**config.mk**
```make
export PLATFORM = ihp-sg13g2
export DESIGN_NAME = add32_seq_ctrl
export DESIGN_NICKNAME = d
export VERILOG_FILES = /design/src/rtl/add_pkg.sv /design/src/rtl/add8.sv /design/src/rtl/add32_seq_ctrl.sv
export SDC_FILE = /design/constraint.sdc
export NUM_CORES = 1
export LEC_CHECK = 0
export BUFFER_PORTS_ARGS = -buffer_cell sg13g2_buf_4
export CAP_MARGIN = 10
export CORE_UTILIZATION = 50
export DETAILED_ROUTE_END_ITERATION = 10
export PLACE_DENSITY = 0.75
export SLEW_MARGIN = 20
export SYNTH_ARGS = -nofsm -noshare
export SYNTH_HDL_FRONTEND = slang
export SYNTH_SLANG_ARGS = --single-unit
```
**constraint.sdc**
```tcl
create_clock -name clk -period 7.02 [get_ports clk]
set_input_delay 1.053 -clock clk [delete_from_list [all_inputs] [get_ports clk]]
set_output_delay 1.053 -clock clk [all_outputs]
set_load 0.01 [all_outputs]
```
**src/rtl/add_pkg.sv**
```systemverilog
`default_nettype none
// ============================================================================
// Module : add_pkg
// Brief  : Shared types and helpers for the sequenced add/subtract controller
//          and its 8-bit adder slice.
//          - state_t    : controller state encoding (IDLE, RUN, DONE)
//          - SLICE_W    : width of one adder slice
//          - signed_ovf : two's-complement overflow from operand/sum msbs
// Rev    : 1.0  initial release
// ============================================================================
package add_pkg;

  localparam int SLICE_W = 8;

  typedef enum logic [1:0] {
    ST_IDLE = 2'd0,
    ST_RUN  = 2'd1,
    ST_DONE = 2'd2
  } state_t;

  // Overflow occurs only when both operands share a sign and the sum does not.
  function automatic logic signed_ovf(input logic a_msb,
                                      input logic b_msb,
                                      input logic s_msb);
    return (a_msb == b_msb) && (s_msb != a_msb);
  endfunction

endpackage
`default_nettype wire

```
**src/rtl/add8.sv**
```systemverilog
`default_nettype none
// ============================================================================
// Module : add8
// Brief  : Combinational 8-bit adder slice with carry in/out and flags.
// Ports  : a, b      in  8   operands
//          ci        in  1   carry in
//          c         out 8   sum
//          carry_out out 1   carry out of bit 7
//          ovf       out 1   signed overflow of this slice
//          neg       out 1   sum msb
//          zero      out 1   sum == 0
// Rev    : 1.0  initial release
// ============================================================================
module add8
  import add_pkg::*;
(
  input  logic [SLICE_W-1:0] a,
  input  logic [SLICE_W-1:0] b,
  input  logic               ci,
  output logic [SLICE_W-1:0] c,
  output logic               carry_out,
  output logic               ovf,
  output logic               neg,
  output logic               zero
);

  logic [SLICE_W:0] w_sum;

  // 9-bit sum: the extra bit is the slice carry.
  assign w_sum     = {1'b0, a} + {1'b0, b} + {{SLICE_W{1'b0}}, ci};
  assign c         = w_sum[SLICE_W-1:0];
  assign carry_out = w_sum[SLICE_W];
  assign ovf       = signed_ovf(a[SLICE_W-1], b[SLICE_W-1], w_sum[SLICE_W-1]);
  assign neg       = w_sum[SLICE_W-1];
  assign zero      = (w_sum[SLICE_W-1:0] == '0);

endmodule
`default_nettype wire

```
**src/rtl/add32_seq_ctrl.sv**
```systemverilog
`default_nettype none
// ============================================================================
// Module : add32_seq_ctrl
// Brief  : Multi-cycle add/subtract controller. One shared 8-bit slice is
//          stepped LSB byte first over N_SLICES cycles, with the carry held
//          in a register between cycles.
// Ports  : clk        in  1      rising-edge clock
//          rst        in  1      asynchronous active-high reset
//          start      in  1      request operation (taken when ready=1)
//          sub        in  1      0: a+b+cin, 1: a-b
//          cin        in  1      carry in (ignored when sub=1)
//          a, b       in  WIDTH  operands, captured on accepted start
//          ready      out 1      start can be accepted this cycle
//          busy       out 1      operation in progress
//          done       out 1      one-cycle result-valid pulse
//          result     out WIDTH  sum/difference, held until next start
//          carry_out  out 1      MSB slice carry (sub: 1 = no borrow)
//          sign       out 1      true sign of the signed result
//          overflow   out 1      signed overflow
// Rev    : 1.0  initial release
// ============================================================================
module add32_seq_ctrl
  import add_pkg::*;
#(
  parameter  int N_SLICES = 4,
  parameter  int CNT_W    = 3,
  localparam int WIDTH    = SLICE_W * N_SLICES
) (
  input  logic             clk,
  input  logic             rst,
  input  logic             start,
  input  logic             sub,
  input  logic             cin,
  input  logic [WIDTH-1:0] a,
  input  logic [WIDTH-1:0] b,
  output logic             ready,
  output logic             busy,
  output logic             done,
  output logic [WIDTH-1:0] result,
  output logic             carry_out,
  output logic             sign,
  output logic             overflow
);

  state_t             r_state;
  logic [CNT_W-1:0]   r_cnt;
  logic               r_carry;
  logic [WIDTH-1:0]   r_opa;
  logic [WIDTH-1:0]   r_opb;
  logic [WIDTH-1:0]   r_result;
  logic               r_carry_out;
  logic               r_sign;
  logic               r_ovf;

  int                 w_base;
  logic [SLICE_W-1:0] w_a_slice;
  logic [SLICE_W-1:0] w_b_slice;
  logic [SLICE_W-1:0] w_slice_sum;
  logic               w_slice_co;
  logic               w_last;
  logic               w_accept;
  logic               w_msb_ovf;

  // Slice flag outputs are not needed: flags are derived below from the
  // MSB slice using the full-width operand msbs.
  logic               w_unused_ovf;
  logic               w_unused_neg;
  logic               w_unused_zero;

  assign ready     = (r_state == ST_IDLE) || (r_state == ST_DONE);
  assign busy      = (r_state == ST_RUN);
  assign done      = (r_state == ST_DONE);
  assign result    = r_result;
  assign carry_out = r_carry_out;
  assign sign      = r_sign;
  assign overflow  = r_ovf;

  assign w_accept  = start && ready;
  assign w_base    = SLICE_W * int'(r_cnt);
  assign w_a_slice = r_opa[w_base +: SLICE_W];
  assign w_b_slice = r_opb[w_base +: SLICE_W];
  assign w_last    = (r_cnt == CNT_W'(N_SLICES - 1));
  assign w_msb_ovf = signed_ovf(w_a_slice[SLICE_W-1], w_b_slice[SLICE_W-1],
                                w_slice_sum[SLICE_W-1]);

  add8 u_add8 (
    .a         (w_a_slice),
    .b         (w_b_slice),
    .ci        (r_carry),
    .c         (w_slice_sum),
    .carry_out (w_slice_co),
    .ovf       (w_unused_ovf),
    .neg       (w_unused_neg),
    .zero      (w_unused_zero)
  );

  always_ff @(posedge clk or posedge rst) begin
    if (rst) begin
      r_state     <= ST_IDLE;
      r_cnt       <= '0;
      r_carry     <= 1'b0;
      r_opa       <= '0;
      r_opb       <= '0;
      r_result    <= '0;
      r_carry_out <= 1'b0;
      r_sign      <= 1'b0;
      r_ovf       <= 1'b0;
    end else begin
      // Capture is shared by IDLE and DONE so back-to-back issue needs no
      // extra idle cycle.
      if (w_accept) begin
        r_opa   <= a;
        r_opb   <= sub ? ~b : b;
        r_carry <= sub ? 1'b1 : cin;
        r_cnt   <= '0;
        r_state <= ST_RUN;
      end else begin
        case (r_state)
          ST_RUN: begin
            r_result[w_base +: SLICE_W] <= w_slice_sum;
            r_carry                     <= w_slice_co;
            r_cnt                       <= r_cnt + CNT_W'(1);
            if (w_last) begin
              r_carry_out <= w_slice_co;
              r_ovf       <= w_msb_ovf;
              // On overflow the operands' sign is the true sign.
              r_sign      <= w_slice_sum[SLICE_W-1] ^ w_msb_ovf;
              r_state     <= ST_DONE;
            end
          end
          ST_DONE: r_state <= ST_IDLE;
          default: r_state <= ST_IDLE;
        endcase
      end
    end
  end

endmodule
`default_nettype wire

```
Word level (Yosys, flattened, before mapping)
Index checks and enable logic that the tools add are counted.
{ "classes": {"add_sub_neg": 4, "eq_ne": 6, "shifts": 4, "muxes": 10, "bitwise_logic": 3, "reduce_logical": 7} }
{ "op_table": {"columns": ["operator", "n"], "rows": [
  ["$shiftx A32 B7 Y8", 2],
  ["$neg A6 Y33", 1],
  ["$shift A8 B33 Y32 const A", 1],
  ["$shiftx A8 B33 Y32", 1],
  ["$bwmux W32", 1],
  ["$mux W32", 1],
  ["$not A32 Y32", 1],
  ["$add A8 B8 Y9", 1],
  ["$add A9 B1 Y9", 1],
  ["$mux W2", 3],
  ["$mux W3", 2],
  ["$add A3 B1 Y3 const B", 1],
  ["$eq A3 B2 Y1 const B", 1],
  ["$mux W1", 3],
  ["$ne A3 B1 Y1 const B", 1],
  ["$reduce_and A3 Y1", 1],
  ["$eq A2 B1 Y1 const B", 1],
  ["$eq A2 B2 Y1 const B", 1],
  ["$logic_and A1 B1 Y1", 2],
  ["$logic_not A2 Y1", 1],
  ["$reduce_and A2 Y1", 1],
  ["$reduce_bool A2 Y1", 1],
  ["$eq A1 B1 Y1", 1],
  ["$logic_or A1 B1 Y1", 1],
  ["3 further kinds", 3]
]} }
{ "word_totals": {"regBits": 105, "input_bits": 69, "out_inout_bits": 38, "elab_cells": 43} }

Depth between registers and ports, before layout
Gate-level depths: netlist (run 1).
{ "depth": {"word_depth": 6, "depth_mapped": 10, "depth_no_buf": 8} }

Cells and area by module
Synthesis (run 1) repeated with hierarchy kept, for this count alone.
{ "unflattened": {"hier_cells": 431, "hier_area_um2": 9467.4} }
{ "by_module_without_submodules": {"columns": ["mod", "n_inst", "cells_each", "area_per_inst_um2", "seq_area_each_um2"], "rows": [
  ["add32_seq_ctrl", 1, 364, 8736.3, 5143.8],
  ["add8", 1, 67, 731.1, 0.0]
]} }

Worst setup path before layout (run 1)
OpenSTA, ideal clock, no wires.
{ "synth_timing": {"path_type": "input port to flip-flop", "from": "in start", "to": "reg r_opa[19]", "t_arrival_ps": 1650, "t_required_ps": 6898, "setup_slack_ps": 5248, "cell_stages": 4, "path_cell_list": "nand2_1 > buf_1 > buf_1 > mux2_1"} }
{ "synth_via": {"elab_chain_cells": 1} }
{ "synth_rtl": {"columns": ["element", "line", "source"], "rows": [
  ["from (decl)", "add32_seq_ctrl.sv:31", "input logic start,"],
  ["$logic_and A1 B1 Y1", "add32_seq_ctrl.sv:78", "assign w_accept = start && ready;"],
  ["to (signal assigned)", "add32_seq_ctrl.sv:102", "r_opa <= '0;"],
  ["to (signal assigned)", "add32_seq_ctrl.sv:112", "r_opa <= a;"],
  ["to (decl)", "add32_seq_ctrl.sv:48", "logic [WIDTH-1:0] r_opa;"]
]} }
No other way between the ends.
A chain may end at the register's enable or synchronous reset.

==> impl_metrics.prom, run 1 <==
# TYPE chip_impl_metric gauge
chip_impl_info{name="run_status",value="complete, but fails checks"} 1
chip_impl_info{name="violations",value="max-fanout violations"} 1
chip_impl_metric{name="wirelength_metal2",unit="µm"} 8860
chip_impl_metric{name="post-route-worst-setup-slack",unit="ps"} 4870
chip_impl_metric{name="min_period_over_period",unit="%"} 30.6
chip_impl_metric{name="number_of_slew_limit_violations_in_the_final_report",unit=""} 0
chip_impl_metric{name="grt_pass1_vias",unit=""} 4009
chip_impl_metric{name="cellPowerDensity",unit="nW/µm²"} 236
chip_impl_metric{name="cp.arrival",unit="ps"} 2310
chip_impl_metric{name="layoutNonFillerInstCount",unit=""} 614
chip_impl_metric{name="rows",unit=""} 35
chip_impl_info{name="tritoncts",value="built"} 1
chip_impl_metric{name="syn_area_per_cell",unit="µm²"} 20.4
chip_impl_metric{name="cts-hold-fix-buffers",unit=""} 0
chip_impl_metric{name="drc",unit=""} 0
chip_impl_metric{name="die_h",unit="µm"} 172
chip_impl_metric{name="worst_hold_slack",unit="ps"} 288
chip_impl_metric{name="antenna-diode-count",unit=""} 0
chip_impl_metric{name="worst_voltage_drop_across_the_vdd_grid",unit="mV"} 1.99
chip_impl_metric{name="p_leak",unit="nW"} 505
chip_impl_metric{name="metal4WireLength",unit="µm"} 109
chip_impl_metric{name="first_pass_grt_wire_length",unit="µm"} 26600
chip_impl_metric{name="time_the_worst_path_needs_with_i_o_delays_and_setup",unit="ps"} 2150
chip_impl_info{name="worst_setup_path_start_kind",value="primary input"} 1
chip_impl_metric{name="syn_inst",unit=""} 462
chip_impl_metric{name="gp_congestion",unit=""} 0.524
chip_impl_metric{name="postCtsSetupBuffers",unit=""} 0
chip_impl_metric{name="ctsHtreeMaxLevel",unit=""} 4
chip_impl_info{name="worstHoldPathType",value="reg2reg"} 1
chip_impl_metric{name="antenna_violating_nets_post_route",unit=""} 0
chip_impl_info{name="layout.cells.most_common",value="buf_4"} 1
chip_impl_metric{name="clock_sink_count",unit=""} 105
chip_impl_metric{name="maxCapViolations",unit=""} 0
chip_impl_metric{name="clkTransAtPathRegs",unit="ps"} 40
chip_impl_metric{name="yosysSeqAreaShare",unit="%"} 54.6
chip_impl_info{name="r2r_start",value="r_cnt[1]"} 1
chip_impl_info{name="worstSetupStartpoint",value="rst"} 1
chip_impl_metric{name="compound_gate_fraction_of_synth_area",unit="%"} 8.23
chip_impl_info{name="rsz_0062_raised_after_global_routing",value="no"} 1
chip_impl_metric{name="drive_gt1_share",unit="%"} 20.8
chip_impl_metric{name="timing.final.hold_violations",unit=""} 0
chip_impl_metric{name="metal3_length",unit="µm"} 7920
chip_impl_info{name="most-common-layout-cells",value="buf_4 (107), dfrbpq_1 (105), nand2_1 (76)"} 1
chip_impl_metric{name="syn_to_final_growth",unit="%"} 21.4
chip_impl_info{name="critPathKind",value="in2async"} 1
chip_impl_metric{name="design.die.area",unit="µm²"} 29700
chip_impl_info{name="endpoint_kind",value="asynchronous set/reset pin"} 1
chip_impl_metric{name="cts.repair.resized",unit=""} 0
chip_impl_metric{name="netlist-cell-type-count",unit=""} 28
chip_impl_metric{name="maximum_number_of_pins_on_one_net_before_global_route_repair",unit=""} 17
chip_impl_metric{name="clock_skew",unit="ps"} 4.67
chip_impl_metric{name="drt_iter0_drc",unit=""} 187
chip_impl_metric{name="post-place-ws",unit="ps"} 4520
chip_impl_metric{name="yosys_register_bits",unit=""} 105
chip_impl_metric{name="initial_core_util",unit="%"} 52.0
chip_impl_info{name="synth_comb_area_leader",value="multiplexers"} 1
chip_impl_metric{name="die-width",unit="µm"} 172
chip_impl_metric{name="finalSetupViolCount",unit=""} 0
chip_impl_metric{name="pins_over_their_fanout_limit",unit=""} 1
chip_impl_metric{name="num-nets-final",unit=""} 678
chip_impl_metric{name="yosys-mux-area-fraction",unit="%"} 14.5
chip_impl_metric{name="timing.setup.tns",unit="ps"} 0
chip_impl_metric{name="syn_nets",unit=""} 531
chip_impl_metric{name="worst-endpoint-required",unit="ps"} 7180
chip_impl_info{name="min_from",value="r_opb[30]"} 1
chip_impl_metric{name="wire_length_after_detailed_routing",unit="µm"} 16900
chip_impl_metric{name="synth-warning-count",unit=""} 1
chip_impl_metric{name="vias_per_cell",unit=""} 6.03
chip_impl_metric{name="yosys.area_share.simple",unit="%"} 10.0
chip_impl_metric{name="postLayoutCoreUtil",unit="%"} 63.2
chip_impl_metric{name="netlist_area",unit="µm²"} 9420
chip_impl_metric{name="cp_max_fo",unit=""} 8
chip_impl_metric{name="portBuffers",unit=""} 106
chip_impl_metric{name="maximum_frequency_from_static_timing_analysis",unit="MHz"} 465
chip_impl_metric{name="post_synth_xor_area_fraction",unit="%"} 8.48
chip_impl_metric{name="coreArea",unit="µm²"} 18100
chip_impl_metric{name="dr.pass1.iters",unit=""} 4
chip_impl_info{name="root_buffer",value="buf_4"} 1
chip_impl_metric{name="clock_latency_at_the_later_pin_of_the_worst_skew_pair",unit="ps"} 340
chip_impl_metric{name="dr_total_vias",unit=""} 3704
chip_impl_metric{name="routed_wire_length_per_instance",unit="µm"} 27.5
chip_impl_metric{name="floorplan.tapcells",unit=""} 0
chip_impl_metric{name="detailed_place_hpwl",unit="µm"} 13900
chip_impl_metric{name="numCtsBuffers",unit=""} 17
chip_impl_metric{name="worst_pin_slew",unit="ps"} 367
chip_impl_metric{name="cts_max_path_buffers",unit=""} 2
chip_impl_metric{name="global_route.overflow_total",unit=""} 0
chip_impl_metric{name="grt_use_total",unit="%"} 7.87
chip_impl_metric{name="placed_cells",unit=""} 590
chip_impl_metric{name="pin_count",unit=""} 107
chip_impl_metric{name="antenna_violations_before_repair",unit=""} 0
chip_impl_metric{name="worst_slew_margin_rel",unit="%"} 85.4
synthesized netlist by cell type:
| cell type | n | area, µm² |
|---|---|---|
| or3_1 | 2 | 25.4 |
| buf_16 | 2 | 90.7 |
| buf_2 | 2 | 18.1 |
| buf_8 | 2 | 47.2 |
| nand3_1 | 4 | 36.3 |
| nand2_1 | 76 | 552 |
| nor3_1 | 5 | 45.4 |
| nor2b_1 | 3 | 27.2 |
| nor2_1 | 15 | 109 |
| mux4_1 | 15 | 572 |
| xor2_1 | 8 | 116 |
| a22oi_1 | 3 | 32.5 |
| a21oi_1 | 9 | 81.6 |
| or2_1 | 1 | 9.07 |
| buf_1 | 23 | 167 |
| or4_2 | 1 | 16.3 |
| or3_2 | 1 | 14.5 |
| xnor2_1 | 47 | 682 |
| and2_1 | 4 | 36.3 |
| dfrbpq_1 | 105 | 5140 |
| and3_2 | 1 | 12.7 |
| o21ai_1 | 68 | 617 |
| a21oi_2 | 2 | 29.0 |
| inv_1 | 12 | 65.3 |
| mux2_1 | 44 | 798 |
| a221oi_1 | 1 | 14.5 |
| nand3b_1 | 1 | 12.7 |
| nand2b_1 | 5 | 45.4 |
cell families (layout without fill, tap and decap cells):
| group | Yosys count | after routing |
|---|---|---|
| compound gates | 83 | 83 |
| flops | 105 | 105 |
| mux | 59 | 59 |
| buf+inv | 41 | 193 |
| simple gates | 119 | 119 |
| xor+xnor | 55 | 55 |
path summary, 6_finish.rpt:
kind / slack, ps / cells after the start / to
max: 4870 / 7 / r_opa[1]
min: 290 / 2 / r_opb[30]
min in group asynchronous: 1050 / 2 / r_opa[22]
max in group clk: 4890 / 9 / result[13]
min reg2reg: 290 / 2 / r_opb[30]
max reg2reg: 4890 / 9 / result[13]
flip-flops by register name, indices dropped and copies added, names as in the netlist:
name	cells
result	32
r_opa	32
r_cnt	3
overflow	1
sign	1
r_opb	32
r_state	2
carry_out	1
r_carry	1
layout make-up:
class                   instances  area, µm²
flip-flops and latches        105       5140
inverters                      12       65.3
fillers                       868       6670
clock buffers                  17        392
multi-input cells             316       3880
repair buffers                157       1910
clock inverters                 7       38.1
through the flow:
step | total power (W) | cell area, µm²
floorplan | 0.00207 | 9420
global placement | 0.00236 | 11000
detailed placement | 0.00240 | 11000
CTS | 0.00272 | 11400
global route | 0.00286 | 11400
finish | 0.00270 | 11400
worst max-delay path, cell delays in order:
cell and delay [ps]:
buf_4 60, inv_1 130, buf_1 180, buf_1 210, buf_1 200, buf_1 210
buf_1 260
report_power, final:
group | internal, W | total, W | switching (W)
combinational | 0.000518 | 0.00106 | 0.000537
clock | 0.000175 | 0.000315 | 0.000140
sequential | 0.00121 | 0.00133 | 0.000118
total | 0.00190 | 0.00270 | 0.000796
per-layer routing:
metal	track usage [%]	part of all wire, %	vias up
Metal1	-	-	1979
Metal2	19.3	52	1690
Metal3	12.8	47	33
Metal4	0	0.65	2
Metal5	0	0.065	-
(Power assumes the default switching activity.)
==> inputs of run 2 (changes only) <==
clock period = 2.02 ns   (was 7.02 ns; I/O delays follow)
==> impl_metrics.prom, run 2 (same netlist as run 1, synthesis figures left out) <==
# TYPE chip_impl_metric gauge
chip_impl_info{name="worst_setup_path_start_kind",value="flop"} 1
chip_impl_metric{name="grt_pass1_vias",unit=""} 4070
chip_impl_metric{name="rows",unit=""} 35
chip_impl_metric{name="pins_over_their_fanout_limit",unit=""} 1
chip_impl_metric{name="number_of_slew_limit_violations_in_the_final_report",unit=""} 0
chip_impl_metric{name="cellPowerDensity",unit="nW/µm²"} 817
chip_impl_metric{name="clkTransAtPathRegs",unit="ps"} 40
chip_impl_info{name="most-common-layout-cells",value="buf_4 (108), dfrbpq_1 (105), nand2_1 (76)"} 1
chip_impl_metric{name="antenna-diode-count",unit=""} 0
chip_impl_metric{name="syn_to_final_growth",unit="%"} 22.2
chip_impl_metric{name="groute.layer.metal4.usage",unit="%"} 0
chip_impl_metric{name="drive_gt1_share",unit="%"} 21.8
chip_impl_metric{name="cp.arrival",unit="ps"} 2010
chip_impl_metric{name="cts_max_path_buffers",unit=""} 2
chip_impl_metric{name="floorplan.tapcells",unit=""} 0
chip_impl_metric{name="worst_pin_slew",unit="ps"} 287
chip_impl_metric{name="timing.reg2reg.setup_slack",unit="ps"} 220
chip_impl_metric{name="antenna_violations_before_repair",unit=""} 0
chip_impl_metric{name="worst_slew_margin_rel",unit="%"} 88.6
chip_impl_metric{name="wire_length_after_detailed_routing",unit="µm"} 16900
chip_impl_metric{name="grt_use_total",unit="%"} 7.88
chip_impl_metric{name="cp_max_fo",unit=""} 8
chip_impl_info{name="critPathKind",value="reg2reg"} 1
chip_impl_info{name="rsz_0062_raised_after_global_routing",value="no"} 1
chip_impl_info{name="layout.cells.most_common",value="buf_4"} 1
chip_impl_metric{name="gp_congestion",unit=""} 0.524
chip_impl_metric{name="drt_iter0_drc",unit=""} 162
chip_impl_metric{name="antenna_violating_nets_post_route",unit=""} 0
chip_impl_metric{name="timing.final.hold_violations",unit=""} 0
chip_impl_metric{name="dr_total_vias",unit=""} 3711
chip_impl_metric{name="global_route.overflow_total",unit=""} 0
chip_impl_info{name="tritoncts",value="built"} 1
chip_impl_metric{name="dr.pass1.iters",unit=""} 4
chip_impl_info{name="root_buffer",value="buf_4"} 1
chip_impl_metric{name="min_period_over_period",unit="%"} 88.9
chip_impl_info{name="violations",value="max-fanout violations"} 1
chip_impl_info{name="worstSetupStartpoint",value="r_cnt[1]"} 1
chip_impl_metric{name="time_the_worst_path_needs_with_i_o_delays_and_setup",unit="ps"} 1800
chip_impl_metric{name="cts-hold-fix-buffers",unit=""} 0
chip_impl_metric{name="timing.setup.tns",unit="ps"} 0
chip_impl_metric{name="routed_wire_length_per_instance",unit="µm"} 27.2
chip_impl_metric{name="clock_skew",unit="ps"} 6.48
chip_impl_metric{name="cts.repair.resized",unit=""} 0
chip_impl_metric{name="die-width",unit="µm"} 172
chip_impl_metric{name="finalSetupViolCount",unit=""} 0
chip_impl_info{name="run_status",value="complete, but fails checks"} 1
chip_impl_metric{name="portBuffers",unit=""} 106
chip_impl_metric{name="drc",unit=""} 0
chip_impl_metric{name="die_h",unit="µm"} 172
chip_impl_metric{name="vias_per_cell",unit=""} 5.99
chip_impl_metric{name="p_leak",unit="nW"} 504
chip_impl_metric{name="worst-endpoint-required",unit="ps"} 2230
chip_impl_metric{name="initial_core_util",unit="%"} 52.0
chip_impl_metric{name="metal4WireLength",unit="µm"} 170
chip_impl_metric{name="detailed_place_hpwl",unit="µm"} 14000
chip_impl_info{name="r2r_start",value="r_cnt[1]"} 1
chip_impl_info{name="top_usage_layer",value="Metal2"} 1
chip_impl_metric{name="metal3_length",unit="µm"} 8170
chip_impl_metric{name="use_metal2",unit="%"} 18.3
chip_impl_metric{name="wirelength_metal2",unit="µm"} 8530
chip_impl_info{name="endpoint_kind",value="flop"} 1
chip_impl_metric{name="global_route.usage.metal3",unit="%"} 13.6
chip_impl_metric{name="design.die.area",unit="µm²"} 29700
chip_impl_metric{name="ctsHtreeMaxLevel",unit=""} 4
chip_impl_metric{name="maximum_frequency_from_static_timing_analysis",unit="MHz"} 557
chip_impl_metric{name="postCtsSetupBuffers",unit=""} 0
chip_impl_metric{name="clock_latency_at_the_later_pin_of_the_worst_skew_pair",unit="ps"} 340
chip_impl_metric{name="num-nets-final",unit=""} 684
chip_impl_info{name="worstHoldPathType",value="in2reg"} 1
chip_impl_metric{name="p_total",unit="W"} 0.00940
chip_impl_metric{name="pin_count",unit=""} 107
chip_impl_metric{name="clock_sink_count",unit=""} 105
chip_impl_metric{name="numCtsBuffers",unit=""} 17
chip_impl_metric{name="worst_voltage_drop_across_the_vdd_grid",unit="mV"} 14.9
chip_impl_metric{name="first_pass_grt_wire_length",unit="µm"} 26400
chip_impl_metric{name="worst_hold_slack",unit="ps"} 147
chip_impl_info{name="min_from",value="a[25]"} 1
chip_impl_metric{name="maximum_number_of_pins_on_one_net_before_global_route_repair",unit=""} 17
chip_impl_metric{name="coreArea",unit="µm²"} 18100
chip_impl_metric{name="maxCapViolations",unit=""} 0
-- run 2: power by group --
group / total, W / internal, W / switching [W]
Clock: 0.00109 / 0.000609 / 0.000483
Combinational: 0.00366 / 0.00183 / 0.00183
Sequential: 0.00465 / 0.00420 / 0.000444
Total: 0.00940 / 0.00664 / 0.00276
-- run 2: cell type report --
cell class                      instances  area [µm²]
Clock inverter                          7        38.1
Multi-Input combinational cell        316        3880
Fill cell                             861        6590
Sequential cell                       105        5140
Inverter                               12        67.1
Clock buffer                           17         392
Timing Repair Buffer                  163        1980
-- run 2: layer usage --
layer   vias to the layer above  share of wire, %
Metal2                     1680                51
Metal4                        0               1.0
Metal5                        -                 0
Metal1                     2001                 -
Metal3                       30                48
-- run 2: final timing paths --
| check | end | depth (start not counted) |
|---|---|---|
| max | result[7] | 9 |
| min | r_opa[25] | 2 |
| max reg2reg | result[7] | 9 |
| min reg2reg | result[16] | 2 |
| max in group asynchronous | result[16] | 4 |
| min in group asynchronous | result[6] | 3 |
-- run 2: worst max-delay path, stage by stage (launching register included) --
cell and delay, ps:
dfrbpq_1 280, buf_2 180, buf_4 160, mux4_1 250, or3_1 160, a221oi_1 140
or2_1 130, a21oi_2 60, xnor2_1 180, o21ai_1 110
-- run 2: stage by stage --
step           cell area [µm²]  worst slack, ps  std cells  util (%)
5_1_grt                  11500             43.9        620      63.6
3_3_place_gp             11100              347        596      61.2
3_5_place_dp             11100              239        596      61.2
6_report                 11500              225        620      63.6
4_1_cts                  11500              226        620      63.6
2_1_floorplan             9420              570        462         -
==> inputs of run 3 (changes only) <==
CORE_MARGIN = 35   (was not set)
==> impl_metrics.prom, run 3 (same netlist as run 1, synthesis figures left out) <==
# TYPE chip_impl_metric gauge
chip_impl_info{name="run_status",value="complete, but fails checks"} 1
chip_impl_info{name="violations",value="max-fanout violations"} 1
chip_impl_info{name="worst_setup_path_start_kind",value="flop"} 1
chip_impl_metric{name="design.die.area",unit="µm²"} 42900
chip_impl_info{name="root_buffer",value="buf_4"} 1
chip_impl_metric{name="cp_max_fo",unit=""} 8
chip_impl_info{name="most-common-layout-cells",value="buf_4 (108), dfrbpq_1 (105), nand2_1 (76)"} 1
chip_impl_metric{name="pins_over_their_fanout_limit",unit=""} 1
chip_impl_metric{name="drt_iter0_drc",unit=""} 110
chip_impl_metric{name="worst_pin_slew",unit="ps"} 323
chip_impl_metric{name="clock_skew",unit="ps"} 2.89
chip_impl_metric{name="detailed_place_hpwl",unit="µm"} 16000
chip_impl_metric{name="cts.repair.resized",unit=""} 0
chip_impl_metric{name="clock_sink_count",unit=""} 105
chip_impl_metric{name="p_leak",unit="nW"} 500
chip_impl_metric{name="first_pass_grt_wire_length",unit="µm"} 28500
chip_impl_metric{name="global_route.overflow_total",unit=""} 0
chip_impl_metric{name="rows",unit=""} 35
chip_impl_metric{name="wire_length_after_detailed_routing",unit="µm"} 19100
chip_impl_metric{name="routed_wire_length_per_instance",unit="µm"} 30.9
chip_impl_metric{name="cellPowerDensity",unit="nW/µm²"} 821
chip_impl_metric{name="cts-hold-fix-buffers",unit=""} 0
chip_impl_metric{name="pin_count",unit=""} 107
chip_impl_metric{name="die-width",unit="µm"} 207
chip_impl_metric{name="antenna_violating_nets_post_route",unit=""} 0
chip_impl_info{name="endpoint_kind",value="flop"} 1
chip_impl_metric{name="drc",unit=""} 0
chip_impl_info{name="critPathKind",value="reg2reg"} 1
chip_impl_metric{name="drive_gt1_share",unit="%"} 22.0
chip_impl_info{name="layout.cells.most_common",value="buf_4"} 1
chip_impl_metric{name="n_fill_cell",unit=""} 879
chip_impl_metric{name="number_of_slew_limit_violations_in_the_final_report",unit=""} 0
chip_impl_metric{name="floorplan.tapcells",unit=""} 0
chip_impl_info{name="top_usage_layer",value="Metal2"} 1
chip_impl_metric{name="ctsHtreeMaxLevel",unit=""} 4
chip_impl_info{name="tritoncts",value="built"} 1
chip_impl_metric{name="use_metal2",unit="%"} 13.6
chip_impl_metric{name="maxCapViolations",unit=""} 0
chip_impl_metric{name="cts_max_path_buffers",unit=""} 2
chip_impl_metric{name="cp.arrival",unit="ps"} 2070
chip_impl_metric{name="dr.pass1.iters",unit=""} 4
chip_impl_metric{name="maximum_number_of_pins_on_one_net_before_global_route_repair",unit=""} 17
chip_impl_metric{name="dr_total_vias",unit=""} 3724
chip_impl_metric{name="grt_use_total",unit="%"} 5.98
chip_impl_info{name="worstHoldPathType",value="in2reg"} 1
chip_impl_metric{name="multi_input_combinational_cell_area",unit="µm²"} 3880
chip_impl_metric{name="min_period_over_period",unit="%"} 91.8
chip_impl_metric{name="time_the_worst_path_needs_with_i_o_delays_and_setup",unit="ps"} 1860
chip_impl_metric{name="finalSetupViolCount",unit=""} 0
chip_impl_info{name="rsz_0062_raised_after_global_routing",value="no"} 1
chip_impl_metric{name="vias_per_cell",unit=""} 6.02
chip_impl_metric{name="numCtsBuffers",unit=""} 17
chip_impl_metric{name="global_route.usage.metal3",unit="%"} 10.6
chip_impl_metric{name="portBuffers",unit=""} 106
chip_impl_metric{name="layout.area.seq",unit="µm²"} 5140
chip_impl_metric{name="num-nets-final",unit=""} 683
chip_impl_metric{name="timing.setup.tns",unit="ps"} 0
chip_impl_metric{name="initial_core_util",unit="%"} 52.0
chip_impl_metric{name="worst-endpoint-required",unit="ps"} 2230
chip_impl_metric{name="worst_slew_margin_rel",unit="%"} 87.1
chip_impl_metric{name="worst_hold_slack",unit="ps"} 154
chip_impl_metric{name="coreArea",unit="µm²"} 18100
chip_impl_metric{name="clock_latency_at_the_later_pin_of_the_worst_skew_pair",unit="ps"} 340
chip_impl_metric{name="maximum_frequency_from_static_timing_analysis",unit="MHz"} 539
chip_impl_metric{name="groute.layer.metal4.usage",unit="%"} 0
chip_impl_metric{name="die_h",unit="µm"} 207
chip_impl_metric{name="syn_to_final_growth",unit="%"} 22.0
chip_impl_metric{name="clkTransAtPathRegs",unit="ps"} 40
chip_impl_metric{name="timing.final.hold_violations",unit=""} 0
chip_impl_metric{name="gp_congestion",unit=""} 0.549
chip_impl_metric{name="antenna-diode-count",unit=""} 0
chip_impl_metric{name="worst_voltage_drop_across_the_vdd_grid",unit="mV"} 12.0
chip_impl_metric{name="antenna_violations_before_repair",unit=""} 0
chip_impl_metric{name="grt_pass1_vias",unit=""} 4025
run 3: cell count changes in the layout (fill, tap and decap cells not counted):
| cell | previous run | this run |
|---|---|---|
| buf_1 | 51 | 49 |
| buf_2 | 4 | 6 |
| buf_8 | 17 | 16 |
run 3: power by group:
part | internal (W) | switching [W]
combinational | 0.00185 | 0.00188
sequential | 0.00420 | 0.000411
clock | 0.000608 | 0.000482
total | 0.00666 | 0.00278
run 3: metal layers:
metal	wire length [µm]	part of all wire, %
Metal4	238	1.2
Metal5	0	0
Metal2	9440	49
Metal3	9450	49
run 3: path summary, 6_finish.rpt:
check	startpoint	cells past startpoint	slack, ps	end
max	r_cnt[0]	10	160	result[7]
min	a[0]	2	150	r_opa[0]
max in group asynchronous	rst	5	1220	r_opa[24]
min reg2reg	r_opb[24]	2	290	r_opb[24]
max reg2reg	r_cnt[0]	10	160	result[7]
min in group asynchronous	rst	2	240	r_opb[11]
run 3: metrics by stage:
stage          power [W]  worst slack, ps  instance area, µm²  util, %  cells
6_report         0.00944              165               11500     63.5    619
3_5_place_dp     0.00836              135               11000     61.1    594
5_1_grt          0.00999             41.7               11500     63.5    619
2_1_floorplan    0.00719              570                9420        -    462
3_3_place_gp     0.00822              246               11000     61.1    594
4_1_cts          0.00946              116               11500     63.4    618
run 3: what timing repair did:
| action | in CTS | in global routing |
|---|---|---|
| setup endpoints to repair | 0 | 4 |
| endpoints found under the hold margin | 0 | 0 |
| setup buffers | 0 | 1 |
run 3: critical path, stage by stage, from the launching register on:
cell and delay [ps]:
dfrbpq_1 300, buf_2 240, buf_1 150, mux4_1 300, nor2_1 110, nand2b_1 110
nor2_1 60, a21oi_2 150, xnor2_1 120, buf_2 120, o21ai_1 60
run 3: layout make-up:
type                       count  area share (%)
sequential                   105            44.8
multi-input combinational    316            33.8
timing repair buffer         162            17.1
clock buffer                  17            3.41
inverter                      12           0.584
clock inverter                 7           0.332
